File: config.mk
export PLATFORM = ihp-sg13g2
export DESIGN_NAME = key_decoder_flat
export DESIGN_NICKNAME = d
export VERILOG_FILES = /design/src/rtl/kbd_pkg.sv /design/src/rtl/key_decoder_if.sv /design/src/rtl/kbd_prefix_timer.sv /design/src/rtl/key_decoder.sv /design/src/flat_wrapper.sv
export SDC_FILE = /design/constraint.sdc
export NUM_CORES = 1
export LEC_CHECK = 0
export ABC_AREA = 1
export BUFFER_PORTS_ARGS = -buffer_cell sg13g2_buf_2
export CORE_MARGIN = 24
export CORE_UTILIZATION = 40
export CTS_CLUSTER_DIAMETER = 80
export CTS_CLUSTER_SIZE = 4
export DETAILED_ROUTE_END_ITERATION = 10
export GPL_ROUTABILITY_DRIVEN = 0
export GPL_TIMING_DRIVEN = 1
export HOLD_SLACK_MARGIN = 0.03
export PLACE_DENSITY = 0.55
export SLEW_MARGIN = 10
export SYNTH_ARGS = -nofsm -noshare
export SYNTH_HDL_FRONTEND = slang
export SYNTH_HIERARCHICAL = 1
export SYNTH_SLANG_ARGS = --single-unit
File: constraint.sdc
create_clock -name clk -period 1.2 [get_ports clk]
set_input_delay 0.12 -clock clk [delete_from_list [all_inputs] [get_ports clk]]
set_output_delay 0.12 -clock clk [all_outputs]
set_load 0.03 [all_outputs]
File: src/rtl/kbd_pkg.sv
// Shared PS/2 scancode constants and decoder state encoding.
package kbd_pkg;

  localparam logic [7:0] SC_EXT     = 8'hE0;
  localparam logic [7:0] SC_BREAK   = 8'hF0;
  localparam logic [7:0] SC_SPACE   = 8'h29;
  localparam logic [7:0] SC_LEFT    = 8'h6B;
  localparam logic [7:0] SC_RIGHT   = 8'h74;
  localparam logic [7:0] SC_A       = 8'h1C;
  localparam logic [7:0] SC_D       = 8'h23;
  localparam logic [7:0] SC_W       = 8'h1D;
  localparam logic [7:0] SC_BAT_OK  = 8'hAA;
  localparam logic [7:0] SC_BAT_ERR = 8'hFC;
  localparam logic [7:0] SC_OVR_LO  = 8'h00;
  localparam logic [7:0] SC_OVR_HI  = 8'hFF;

  typedef enum logic [2:0] {
    ST_IDLE      = 3'd0,
    ST_EXT       = 3'd1,
    ST_BREAK     = 3'd2,
    ST_EXT_BREAK = 3'd3
  } kbd_state_t;

  // Keyboard self-test and overrun codes force a resync from any state.
  function automatic logic is_resync(input logic [7:0] b);
    return (b == SC_BAT_OK) || (b == SC_BAT_ERR) ||
           (b == SC_OVR_LO) || (b == SC_OVR_HI);
  endfunction

endpackage

File: src/rtl/key_decoder_if.sv
// Byte stream in, held-key levels out, between PS/2 receiver and
// character controller.
interface key_decoder_if;
  logic [7:0] rx_data;
  logic       rx_valid;
  logic       key_space;
  logic       key_left;
  logic       key_right;
  logic       seq_error;

  modport master (
    output rx_data, rx_valid,
    input  key_space, key_left, key_right, seq_error
  );

  modport slave (
    input  rx_data, rx_valid,
    output key_space, key_left, key_right, seq_error
  );
endinterface

File: src/rtl/kbd_prefix_timer.sv
// Saturating counter bounding the gap after an E0/F0 prefix byte.
module kbd_prefix_timer #(
  parameter int unsigned LIMIT = 130_000,
  localparam int W = (LIMIT > 1) ? $clog2(LIMIT) : 1
) (
  input  logic clk,
  input  logic rst,
  input  logic run,
  input  logic clear,
  output logic tc
);

  logic [W-1:0] cnt;

  assign tc = (cnt == W'(LIMIT - 1));

  always_ff @(posedge clk or posedge rst) begin
    if (rst) begin
      cnt <= '0;
    end else if (clear || !run) begin
      cnt <= '0;
    end else if (!tc) begin
      cnt <= cnt + 1'b1;
    end
  end

endmodule

File: src/rtl/key_decoder.sv
// PS/2 scancode to held-key decoder; KEY_DECODER_WASD_EN adds W/A/D
// as alternates for space/left/right.
module key_decoder
  import kbd_pkg::*;
#(
  parameter int unsigned PREFIX_TIMEOUT = 130_000
) (
  input logic          clk,
  input logic          rst,
  key_decoder_if.slave bus
);

  kbd_state_t state;
  logic       sp_q, lf_q, rt_q;
  logic       err_q;
  logic       tc;
  logic       timeout;

  kbd_prefix_timer #(
    .LIMIT (PREFIX_TIMEOUT)
  ) u_timer (
    .clk   (clk),
    .rst   (rst),
    .run   (state != ST_IDLE),
    .clear (bus.rx_valid),
    .tc    (tc)
  );

  assign timeout = tc && (state != ST_IDLE) && !bus.rx_valid;

`ifdef KEY_DECODER_WASD_EN
  logic sp_a, lf_a, rt_a;
  assign bus.key_space = sp_q | sp_a;
  assign bus.key_left  = lf_q | lf_a;
  assign bus.key_right = rt_q | rt_a;
`else
  assign bus.key_space = sp_q;
  assign bus.key_left  = lf_q;
  assign bus.key_right = rt_q;
`endif
  assign bus.seq_error = err_q;

  always_ff @(posedge clk or posedge rst) begin
    if (rst) begin
      state <= ST_IDLE;
      sp_q  <= 1'b0;
      lf_q  <= 1'b0;
      rt_q  <= 1'b0;
      err_q <= 1'b0;
`ifdef KEY_DECODER_WASD_EN
      sp_a  <= 1'b0;
      lf_a  <= 1'b0;
      rt_a  <= 1'b0;
`endif
    end else begin
      err_q <= 1'b0;
      if (bus.rx_valid) begin
        if (is_resync(bus.rx_data)) begin
          state <= ST_IDLE;
          sp_q  <= 1'b0;
          lf_q  <= 1'b0;
          rt_q  <= 1'b0;
          err_q <= (bus.rx_data != SC_BAT_OK);
`ifdef KEY_DECODER_WASD_EN
          sp_a  <= 1'b0;
          lf_a  <= 1'b0;
          rt_a  <= 1'b0;
`endif
        end else begin
          unique case (state)
            ST_IDLE: begin
              case (bus.rx_data)
                SC_EXT:   state <= ST_EXT;
                SC_BREAK: state <= ST_BREAK;
                SC_SPACE: sp_q  <= 1'b1;
`ifdef KEY_DECODER_WASD_EN
                SC_W:     sp_a  <= 1'b1;
                SC_A:     lf_a  <= 1'b1;
                SC_D:     rt_a  <= 1'b1;
`endif
                default:  state <= ST_IDLE;
              endcase
            end
            ST_EXT: begin
              state <= ST_IDLE;
              case (bus.rx_data)
                SC_BREAK: state <= ST_EXT_BREAK;
                SC_LEFT:  lf_q  <= 1'b1;
                SC_RIGHT: rt_q  <= 1'b1;
                default:  state <= ST_IDLE;
              endcase
            end
            ST_BREAK: begin
              state <= ST_IDLE;
              case (bus.rx_data)
                SC_SPACE: sp_q <= 1'b0;
`ifdef KEY_DECODER_WASD_EN
                SC_W:     sp_a <= 1'b0;
                SC_A:     lf_a <= 1'b0;
                SC_D:     rt_a <= 1'b0;
`endif
                default:  state <= ST_IDLE;
              endcase
            end
            ST_EXT_BREAK: begin
              state <= ST_IDLE;
              case (bus.rx_data)
                SC_LEFT:  lf_q  <= 1'b0;
                SC_RIGHT: rt_q  <= 1'b0;
                default:  state <= ST_IDLE;
              endcase
            end
            default: state <= ST_IDLE;
          endcase
        end
      end else if (timeout) begin
        // Stalled prefix: drop it, keep the held levels.
        state <= ST_IDLE;
        err_q <= 1'b1;
      end
    end
  end

endmodule

File: src/flat_wrapper.sv
// flat-port wrapper written by rule: the top's interface ports become plain ports
module key_decoder_flat import kbd_pkg::*;
#(
  parameter int unsigned PREFIX_TIMEOUT = 130_000
)
  (clk, rst, bus_rx_data, bus_rx_valid, bus_key_space, bus_key_left, bus_key_right, bus_seq_error);
  key_decoder_if bus_i ();
  input logic clk;
  input logic rst;
  input wire logic [$bits(bus_i.rx_data)-1:0] bus_rx_data;
  input wire logic [$bits(bus_i.rx_valid)-1:0] bus_rx_valid;
  output wire logic [$bits(bus_i.key_space)-1:0] bus_key_space;
  output wire logic [$bits(bus_i.key_left)-1:0] bus_key_left;
  output wire logic [$bits(bus_i.key_right)-1:0] bus_key_right;
  output wire logic [$bits(bus_i.seq_error)-1:0] bus_seq_error;
  assign bus_i.rx_data = bus_rx_data;
  assign bus_i.rx_valid = bus_rx_valid;
  assign bus_key_space = bus_i.key_space;
  assign bus_key_left = bus_i.key_left;
  assign bus_key_right = bus_i.key_right;
  assign bus_seq_error = bus_i.seq_error;
  key_decoder #(.PREFIX_TIMEOUT(PREFIX_TIMEOUT)) u_core (.clk(clk), .rst(rst), .bus(bus_i));
endmodule
======== Word level (Yosys, flattened, before mapping) ========
Cells that the tools add are included.
operators by class
  reduce and logical (&&, ||, !) cells .... 18
  equality and inequality tests ........... 21
  add/sub/neg operators ................... 1
  mux-type cells .......................... 23
operator list
  kind                                           number
  == test 8 bit, second input constant           5
  2-to-1 mux 17 bit                              2
  adder 17 x 1 -> 17 bit, second input constant  1
  == test 17 bit, second input constant          1
  == test 8 x 7 -> 1 bit, second input constant  2
  != test 3 x 1 -> 1 bit, second input constant  5
  2-to-1 mux 1 bit                               12
  AND reduction 4 bit                            3
  2-to-1 mux 3 bit                               3
  one-hot mux 3 bit (3 select lines)             1
  nonzero test 3 bit                             3
  == test 8 x 6 -> 1 bit, second input constant  1
  zero test 8 bit                                1
  != test 8 bit, second input constant           1
  == test 3 x 2 -> 1 bit, second input constant  2
  one-hot mux 1 bit (2 select lines)             3
  one-hot mux 3 bit (2 select lines)             1
  logical OR 1 bit                               4
  != test 4 x 3 -> 1 bit, second input constant  1
  == test 3 x 1 -> 1 bit, second input constant  1
  zero test 3 bit                                1
  != test 3 x 2 -> 1 bit, second input constant  1
  logical AND 1 bit                              2
  zero test 1 bit                                2
  other kinds (4)                                4
word-level totals
  bits in registers ....................... 24

======== Logic depth before layout (Yosys ltp) ========
Gate-level depths: netlist of the first run.
  depth after elaboration ................. 6
  gate-level depth with buffers ........... 9

======== Hierarchy ========
Netlist of the first run, hierarchy kept.
modules (own cells, without submodules)
  module            area an instance (µm²)  times used  cells an instance
  kbd_prefix_timer  1,549.5                 1           104
  key_decoder       967.1                   1           83

======== Worst setup path after synthesis of the first run ========
No wires, ideal clock.
  path kind ............................... register -> register
  from .................................... register u_core.u_timer.cnt[0]
  to ...................................... register u_core.u_timer.cnt[15]
  arrival ................................. 931 ps
  stages on the path, launching flop included .. 9
  setup time .............................. 120 ps
  period minus slack after synthesis ...... 1,051 ps
  path slack .............................. 149 ps
  required time ........................... 1,080 ps
  path through ............................ dfrbpq_1 nand2_2 nor3_2 nand3_1 nor3_2 nand3_1 nand2_1 nand2_1 nor2b_1
on the way
  longest elaborated chain between the ends .. 3
  elaborated cells between the ends (all ways) .. 5
RTL lines
  what                    line                    source
  start, declared         kbd_prefix_timer.sv:13  logic [W-1:0] cnt;
  start signal, assigned  kbd_prefix_timer.sv:23  cnt <= cnt + 1'b1;
  adder 17 x 1 -> 17 bit  kbd_prefix_timer.sv:23
  2-to-1 mux 17 bit       kbd_prefix_timer.sv:22  end else if (!tc) begin
  2-to-1 mux 17 bit       kbd_prefix_timer.sv:20  end else if (clear || !run) begin
Parallel ways exist; a longest one is shown, timed or not. The select of a mux whose other input is x is not followed.
A chain may end at the register's enable or synchronous reset.

======== Worst setup path after layout of the first run ========
  from .................................... register u_core.u_timer.cnt[0]
  to ...................................... register u_core.u_timer.cnt[9]
The elaborated chain is that of the path after synthesis.

==> results.yml, run 1 <==
global_routing:
  grt_overflow: 0
  grt_pass1_wl_um: 7300
  grt_max_degree: 9
  first_global_vias: 1338
  antenna_found_initial: 0
  grt_usage_pct: 3.967
sta:
  finalSetupTns_ns: 0
  clock.fmax_mhz: 841.9
  worst_slew_pin_slew_ns: 0.2336
  finClkSkew_ns: 0.006890
  setup_slack_ns: 0.01227
  setup_viol_count_final: 0
  min_period_ns: 1.188
  finalHoldViolCount: 0
  slew_headroom_pct: 90.68
  final_max_slew_viol_count: 0
  timing.final.crit_share_pct: 98.98
  rsz0062_at_grt: "yes"
  fanout_violations: 0
die:
  die_width_um: 127.3
  placementRows: 20
  fp.coreArea_sq_mm: 0.005988
  pin_count: 15
  start_util_pct: 42.03
  die_h_um: 127.3
  n_tap_cell: 0
  dieArea_sq_mm: 0.01621
drt:
  wl_metal2_um: 2437
  metal4WireLength_um: 90
  wl_per_cell_um: 18.87
  vias_per_cell: 5.472
  wl_um: 4358
  wl_metal3_um: 1830
  first_pass_iters: 4
  dr_total_vias: 1264
  drt_iter0_markers: 53
  detail-route-antenna-nets: 0
  drc: 0
  top_layer_used: "Metal4"
synth:
  synth_area_sq_mm: 0.002517
  syn_area_per_cell_sq_um: 13.46
  synth_fp_nets: 198
  synth_flop_cell: "dfrbpq_1"
  synth_seq_cells: 23
  synth_seq_area_share_pct: 44.77
  yosysUniqueCellTypes: 25
  yosys_warnings: 5
  syn_inst: 187
clock_network:
  cts.sinks: 23
  cts_tree: "built"
  numCtsBuffers: 5
  clock_latency_ns: 0.19
  htreeDepth: 2
  path_clk_slew_ns: 0.04
  clk_path_buf_depth: 2
  root_buffer: "buf_4"
  cts_hold_buf: 0
final_layout:
  utilization_pct: 48.88
  final_cells: 231
  filler_cell_count: 383
  layout-drive-gt1-share_pct: 24.68
  final_cell_mix: "nand2_1, inv_1, nor2_1"
  final_area_sq_mm: 0.002927
  nets: 243
  seqCellArea_sq_mm: 0.001129
  antenna_cells: 0
  area_delta_synth_final_pct: 16.29
  multi_input_area_sq_mm: 0.001217
  final_common_cell: "nand2_1"
pwr:
  p_per_area_mw_per_mm2: 490.1
  irDropWorstVdd_mv: 3.066
  power_leakage_nw: 196.9
place:
  portBuffers: 14
  dp_hpwl_um: 3541
  place_area_sq_mm: 0.002718
  dp_cells: 212
  pre_cts_ws_ns: 0.001733
worst_setup_path:
  endpoint_kind: "flop"
  r2r_setup_slack_ns: 0.01
  path_class: "reg -> reg"
  cp_max_fo: 4
  cp.required_ns: 1.27
  critPathLaunchType: "flop"
  arrival_ns: 1.26
hold_path:
  hold_path_class: "in -> reg"
run_status:
  status: "completed"
flow_run:
  drv_cap: 0
-- per-layer routing --
layer   track usage (%)  vias up
Metal3            6.316       14
Metal1                -      699
Metal2            9.951      551
Metal4                0        0
Metal5                0        -
-- layout make-up --
type                       count  share of cell area [%]
clock inverter                 1                  0.1860
inverter                      32                   6.200
sequential                    23                   38.56
timing repair buffer          39                   10.97
multi-input combinational    131                   41.60
clock buffer                   5                   2.480
-- metrics by stage --
stage	hold slack [ns]	total power, W
final	0.1389	0.001434
after detailed placement	0.2806	0.001125
after global routing	0.1503	0.001483
after global placement	0.2769	0.001123
after floorplan	0.1964	0.001093
after CTS	0.1389	0.001447
-- sequential cells by signal (all words and copies together), names as in the netlist --
signal	count
u_core/bus.key_right	1
u_core/state	2
u_core/u_timer/cnt	17
u_core/bus.key_space	1
u_core/bus.seq_error	1
u_core/bus.key_left	1
-- worst max-delay path, cell delays in order (launching register included) --
cell and delay (ns):
dfrbpq_2 0.20, nand2_2 0.07, nor3_2 0.15, nand3_1 0.12, buf_4 0.10, buf_1 0.08
nor2b_2 0.08, nand2_2 0.08, nor2b_2 0.07, a21oi_1 0.07, nor2_1 0.06
-- cells in the mapped netlist, drive strengths merged, types with 2 or more instances --
cell type  count  area [sq um]
a21oi          6         59.88
and2           3         29.03
dfrbpq        23          1127
inv           32         179.6
nand2         39         304.8
nand3         13         117.9
nand4          6         65.32
nor2          32         254.0
nor2b          6         61.69
nor3          14         170.6
nor4           2         21.77
o21ai          5         45.36
-- final timing paths --
kind	startpoint	to	depth (start not counted)
min	bus_rx_valid	u_core/bus.seq_error	2
min reg2reg	u_core/bus.key_left	u_core/bus.key_left	2
max	u_core/u_timer/cnt[0]	u_core/u_timer/cnt[9]	10
max reg2reg	u_core/u_timer/cnt[0]	u_core/u_timer/cnt[9]	10
min in group asynchronous	rst	u_core/u_timer/cnt[16]	2
max in group asynchronous	rst	u_core/u_timer/cnt[9]	3
-- where the power goes --
part | total, W | switching (W) | internal, W
Clock | 0.000323 | 0.000167 | 0.000156
Sequential | 0.00104 | 0.00000151 | 0.00104
Combinational | 0.0000706 | 0.0000434 | 0.0000272
Total | 0.00143 | 0.000212 | 0.00122
-- repair_timing --
action	4_1_cts	5_1_grt
setup buffers	3	10
endpoints found under the setup margin	1	10
pin swaps	1	8
gates resized for setup	0	9
-- cells by family after synthesis --
logic type / after synthesis / synth area share, %
and+or+nand+nor: 119 / 42.75
buffers and inverters: 33 / 7.714
DFF: 23 / 44.77
AOI/OAI and AO/OA: 11 / 4.182
xor gates and xnor gates: 1 / 0.5768
Note: power is estimated with default switching activity, not from simulation.
==> run 2: changes to the inputs <==
--- a/config.mk
+++ b/config.mk
@@ -7,15 +7,18 @@
 export LEC_CHECK = 0
 export ABC_AREA = 1
 export BUFFER_PORTS_ARGS = -buffer_cell sg13g2_buf_2
+export CELL_PAD_IN_SITES_DETAIL_PLACEMENT = 1
+export CELL_PAD_IN_SITES_GLOBAL_PLACEMENT = 2
+export CORE_ASPECT_RATIO = 0.75
 export CORE_MARGIN = 24
-export CORE_UTILIZATION = 40
+export CORE_UTILIZATION = 37
 export CTS_CLUSTER_DIAMETER = 80
 export CTS_CLUSTER_SIZE = 4
 export DETAILED_ROUTE_END_ITERATION = 10
 export GPL_ROUTABILITY_DRIVEN = 0
 export GPL_TIMING_DRIVEN = 1
 export HOLD_SLACK_MARGIN = 0.03
-export PLACE_DENSITY = 0.55
+export PLACE_DENSITY = 0.78
 export SLEW_MARGIN = 10
 export SYNTH_ARGS = -nofsm -noshare
 export SYNTH_HDL_FRONTEND = slang
==> results.yml, run 2 (synthesis results as in run 1) <==
final_layout:
  top_register: "u_core/u_timer/cnt"
  reg_top3: "u_core/u_timer/cnt x17, u_core/state x2"
  final_cell_mix: "nand2_1, inv_1, nor2_1"
  area_delta_synth_final_pct: 15.65
  antenna_cells: 0
  final_common_cell: "nand2_1"
  layout-drive-gt1-share_pct: 25.55
  largest_register_ffs: 17
  nets: 239
die:
  die_h_um: 119.4
  pin_count: 15
  start_util_pct: 38.92
  fp.coreArea_sq_mm: 0.006467
  dieArea_sq_mm: 0.01710
  placementRows: 18
  n_tap_cell: 0
  die_width_um: 143.2
global_routing:
  grt_pass1_wl_um: 7848
  grt_usage_pct: 4.042
  grt_overflow: 0
  grt_max_degree: 9
  first_global_vias: 1379
  antenna_found_initial: 0
drt:
  vias_per_cell: 5.656
  first_pass_iters: 4
  drt_iter0_markers: 76
  wl_per_cell_um: 21.52
  dr_total_vias: 1284
  wl_um: 4885
  drc: 0
  detail-route-antenna-nets: 0
flow_run:
  drv_cap: 0
sta:
  clock.fmax_mhz: 838.4
  timing.final.crit_share_pct: 99.40
  worst_slew_pin_slew_ns: 0.2033
  min_period_ns: 1.193
  setup_viol_count_final: 0
  rsz0062_at_grt: "yes"
  setup_slack_ns: 0.007185
  whs_ns: 0.1441
  fanout_violations: 0
  finClkSkew_ns: 0.004518
  slew_headroom_pct: 91.89
  final_max_slew_viol_count: 0
  finalHoldViolCount: 0
clock_network:
  cts_tree: "built"
  cts_hold_buf: 0
  path_clk_slew_ns: 0.04
  clock_latency_ns: 0.19
  cts.sinks: 23
  clk_path_buf_depth: 2
  htreeDepth: 2
  root_buffer: "buf_4"
  numCtsBuffers: 5
pwr:
  irDropWorstVdd_mv: 3.162
  p_per_area_mw_per_mm2: 492.9
  power_leakage_nw: 207.2
place:
  pre_cts_ws_ns: -0.03437
  dp_hpwl_um: 3954
  portBuffers: 14
worst_setup_path:
  endpoint_kind: "flop"
  arrival_ns: 1.26
  path_class: "reg -> reg"
  critPathLaunchType: "flop"
  cp.required_ns: 1.27
  cp_max_fo: 6
run_status:
  status: "completed"
hold_path:
  hold_path_class: "in -> reg"
run 2: worst max-delay path, cell delays in order, from the launching register on:
cell	delay [ns]
dfrbpq_2	0.20
nand2_2	0.07
nor3_2	0.14
nand4_1	0.20
nor3_2	0.22
buf_1	0.12
o21ai_1	0.06
nor2_1	0.06
run 2: final timing paths:
kind / depth (start not counted) / startpoint / slack (ns) / to
setup reg to reg: 7 / u_core/u_timer/cnt[0] / 0.007 / u_core/u_timer/cnt[13]
setup / recovery: 7 / u_core/u_timer/cnt[0] / 0.007 / u_core/u_timer/cnt[13]
hold / removal: 2 / bus_rx_valid / 0.14 / u_core/bus.seq_error
min in group asynchronous: 2 / rst / 0.28 / u_core/state[1]
hold reg to reg: 2 / u_core/u_timer/cnt[9] / 0.29 / u_core/u_timer/cnt[9]
max in group asynchronous: 3 / rst / 0.70 / u_core/u_timer/cnt[8]
run 2: final cells by class:
cell class,count,area [sq um]
Multi-Input combinational cell,131,1232
Sequential cell,23,1130
Clock inverter,1,5.443
Timing Repair Buffer,35,288.5
Fill cell,489,3556
Clock buffer,5,72.58
Inverter,32,181.4
run 2: layer usage:
metal	vias to the layer above	track usage, %	wire length, um
Metal1	694	-	-
Metal2	576	9.150	2514
Metal3	14	7.203	2310
Metal4	0	0	60
Metal5	-	0	0
run 2: repair_timing:
item,CTS,global route
setup buffers,1,6
pin swaps,1,9
gates resized for setup,0,10
endpoints found under the setup margin,1,12
run 2: where the power goes:
part	internal [W]	switching [W]	total [W]
clock network	0.000156	0.000164	0.000320
registers	0.00104	0.00000157	0.00104
logic	0.0000280	0.0000459	0.0000739
total	0.00122	0.000211	0.00143
run 2: through the flow:
stage	util, %	cell area (sq um)	power (W)	setup TNS [ns]	std cells
floorplan	-	2517	0.001093	0	187
global placement	42.26	2732	0.001125	0	214
detailed placement	42.26	2732	0.001128	-0.03437	214
CTS	43.69	2825	0.001447	0	221
global route	45.01	2910	0.001480	-0.2033	227
finish	45.01	2910	0.001434	0	227
==> run 3: changes to the inputs <==
--- a/config.mk
+++ b/config.mk
@@ -11,14 +11,14 @@
 export CELL_PAD_IN_SITES_GLOBAL_PLACEMENT = 2
 export CORE_ASPECT_RATIO = 0.75
 export CORE_MARGIN = 24
-export CORE_UTILIZATION = 37
+export CORE_UTILIZATION = 40
 export CTS_CLUSTER_DIAMETER = 80
 export CTS_CLUSTER_SIZE = 4
 export DETAILED_ROUTE_END_ITERATION = 10
 export GPL_ROUTABILITY_DRIVEN = 0
 export GPL_TIMING_DRIVEN = 1
 export HOLD_SLACK_MARGIN = 0.03
-export PLACE_DENSITY = 0.78
+export PLACE_DENSITY = 0.83
 export SLEW_MARGIN = 10
 export SYNTH_ARGS = -nofsm -noshare
 export SYNTH_HDL_FRONTEND = slang
==> constraint.sdc (replaced) <==
create_clock -name clk -period 1.4 [get_ports clk]
set_input_delay 0.14 -clock clk [delete_from_list [all_inputs] [get_ports clk]]
set_output_delay 0.14 -clock clk [all_outputs]
set_load 0.03 [all_outputs]
==> results.yml, run 3 (synthesis results as in run 1) <==
final_layout:
  filler_cell_count: 446
  area_delta_synth_final_pct: 9.373
  largest_register_ffs: 17
  seqCellArea_sq_mm: 0.001127
  top_register: "u_core/u_timer/cnt"
  final_cell_mix: "nand2_1, inv_1, nor2_1"
  final_area_sq_mm: 0.002752
  final_common_cell: "nand2_1"
  multi_input_area_sq_mm: 0.001196
  nets: 224
  antenna_cells: 0
  reg_top3: "u_core/u_timer/cnt x17, u_core/state x2"
  final_cells: 212
  layout-drive-gt1-share_pct: 22.17
die:
  start_util_pct: 42.94
  die_h_um: 116.7
  n_tap_cell: 0
  fp.coreArea_sq_mm: 0.005861
  die_width_um: 139.6
  pin_count: 15
  placementRows: 17
  dieArea_sq_mm: 0.01629
pwr:
  power_leakage_nw: 179.7
  irDropWorstVdd_mv: 2.216
  p_per_area_mw_per_mm2: 445.9
  finalPower_w: 0.001227
worst_setup_path:
  r2r_setup_slack_ns: 0.15
  endpoint_kind: "flop"
  timing.rr.start: "u_core/u_timer/cnt[0]"
  arrival_ns: 1.32
  cp.required_ns: 1.47
  path_class: "reg -> reg"
  critPathLaunchType: "flop"
  cp-startpoint: "u_core/u_timer/cnt[0]"
  cp_max_fo: 6
sta:
  min_period_ns: 1.246
  final_max_slew_viol_count: 0
  finClkSkew_ns: 0.001373
  clock.fmax_mhz: 802.5
  setup_viol_count_final: 0
  slew_headroom_pct: 89.47
  finalSetupTns_ns: 0
  fanout_violations: 0
  timing.final.crit_share_pct: 89.00
  finalHoldViolCount: 0
  worst_slew_pin_slew_ns: 0.2640
drt:
  detail-route-antenna-nets: 0
  wl_metal2_um: 2443
  wl_metal3_um: 2407
  top_layer_used: "Metal4"
  metal4WireLength_um: 9
  drt_iter0_markers: 33
  vias_per_cell: 5.788
  drc: 0
  first_pass_iters: 4
  wl_per_cell_um: 22.92
  dr_total_vias: 1227
  wl_um: 4860
clock_network:
  numCtsBuffers: 5
  cts_tree: "built"
  root_buffer: "buf_4"
  cts.sinks: 23
  cts_resized: 0
  clock_latency_ns: 0.19
  cts_hold_buf: 0
  htreeDepth: 2
  clk_path_buf_depth: 2
  path_clk_slew_ns: 0.04
global_routing:
  first_global_vias: 1417
  antenna_found_initial: 0
  grt_max_degree: 9
  grt_usage_pct: 4.202
  grt_overflow: 0
  grt_pass1_wl_um: 7920
place:
  place_area_sq_mm: 0.002658
  dp_cells: 204
  dp_hpwl_um: 4081
  portBuffers: 14
hold_path:
  hold_start: "bus_rx_valid"
  hold_path_class: "in -> reg"
run_status:
  status: "completed"
flow_run:
  drv_cap: 0
## run 3: repair_timing
action                                 in CTS  in global routing
setup endpoints to repair                   0                  2
setup buffers                               0                  2
endpoints found under the hold margin       0                  0
## run 3: final timing paths
| kind | to | depth (start not counted) |
|---|---|---|
| worst max-delay path | u_core/u_timer/cnt[15] | 8 |
| worst min-delay path | u_core/bus.seq_error | 2 |
| worst max register to register | u_core/u_timer/cnt[15] | 8 |
| worst min register to register | u_core/bus.key_left | 2 |
| max in group asynchronous | u_core/u_timer/cnt[8] | 3 |
| min in group asynchronous | u_core/u_timer/cnt[16] | 2 |
## run 3: metal layers
metal | track usage (%) | vias to the layer above
Metal5 | 0 | -
Metal3 | 7.530 | 2
Metal1 | - | 658
Metal2 | 9.460 | 567
Metal4 | 0 | 0
## run 3: per-stage QoR
stage | setup WS (ns) | utilization (%) | hold WS [ns]
floorplan | 0.3488 | - | 0.2164
global placement | 0.1219 | 45.36 | 0.2761
detailed placement | 0.1005 | 45.36 | 0.2848
CTS | 0.08777 | 46.69 | 0.1514
global route | -0.004630 | 46.97 | 0.1741
finish | 0.1540 | 46.97 | 0.1620
## run 3: critical path: stages, from the launching register on
cell and delay (ns):
dfrbpq_1 0.21, nand2_2 0.08, nor3_2 0.17, nand3_1 0.20
nor3_2 0.17, nand3_1 0.13, nand2_1 0.05, nand2_1 0.05
nor2b_1 0.05
## run 3: layout make-up
cell class / count / area share [%]
flip-flops and latches: 23 / 40.94
multi-input cells: 131 / 43.44
repair buffers: 20 / 6.262
clock inverters: 1 / 0.1978
inverters: 32 / 6.526
clock buffers: 5 / 2.637
## run 3: where the power goes
| part | switching, W | total (W) | internal [W] |
|---|---|---|---|
| clock | 0.000138 | 0.000272 | 0.000134 |
| sequential | 0.00000147 | 0.000892 | 0.000890 |
| combinational | 0.0000399 | 0.0000632 | 0.0000232 |
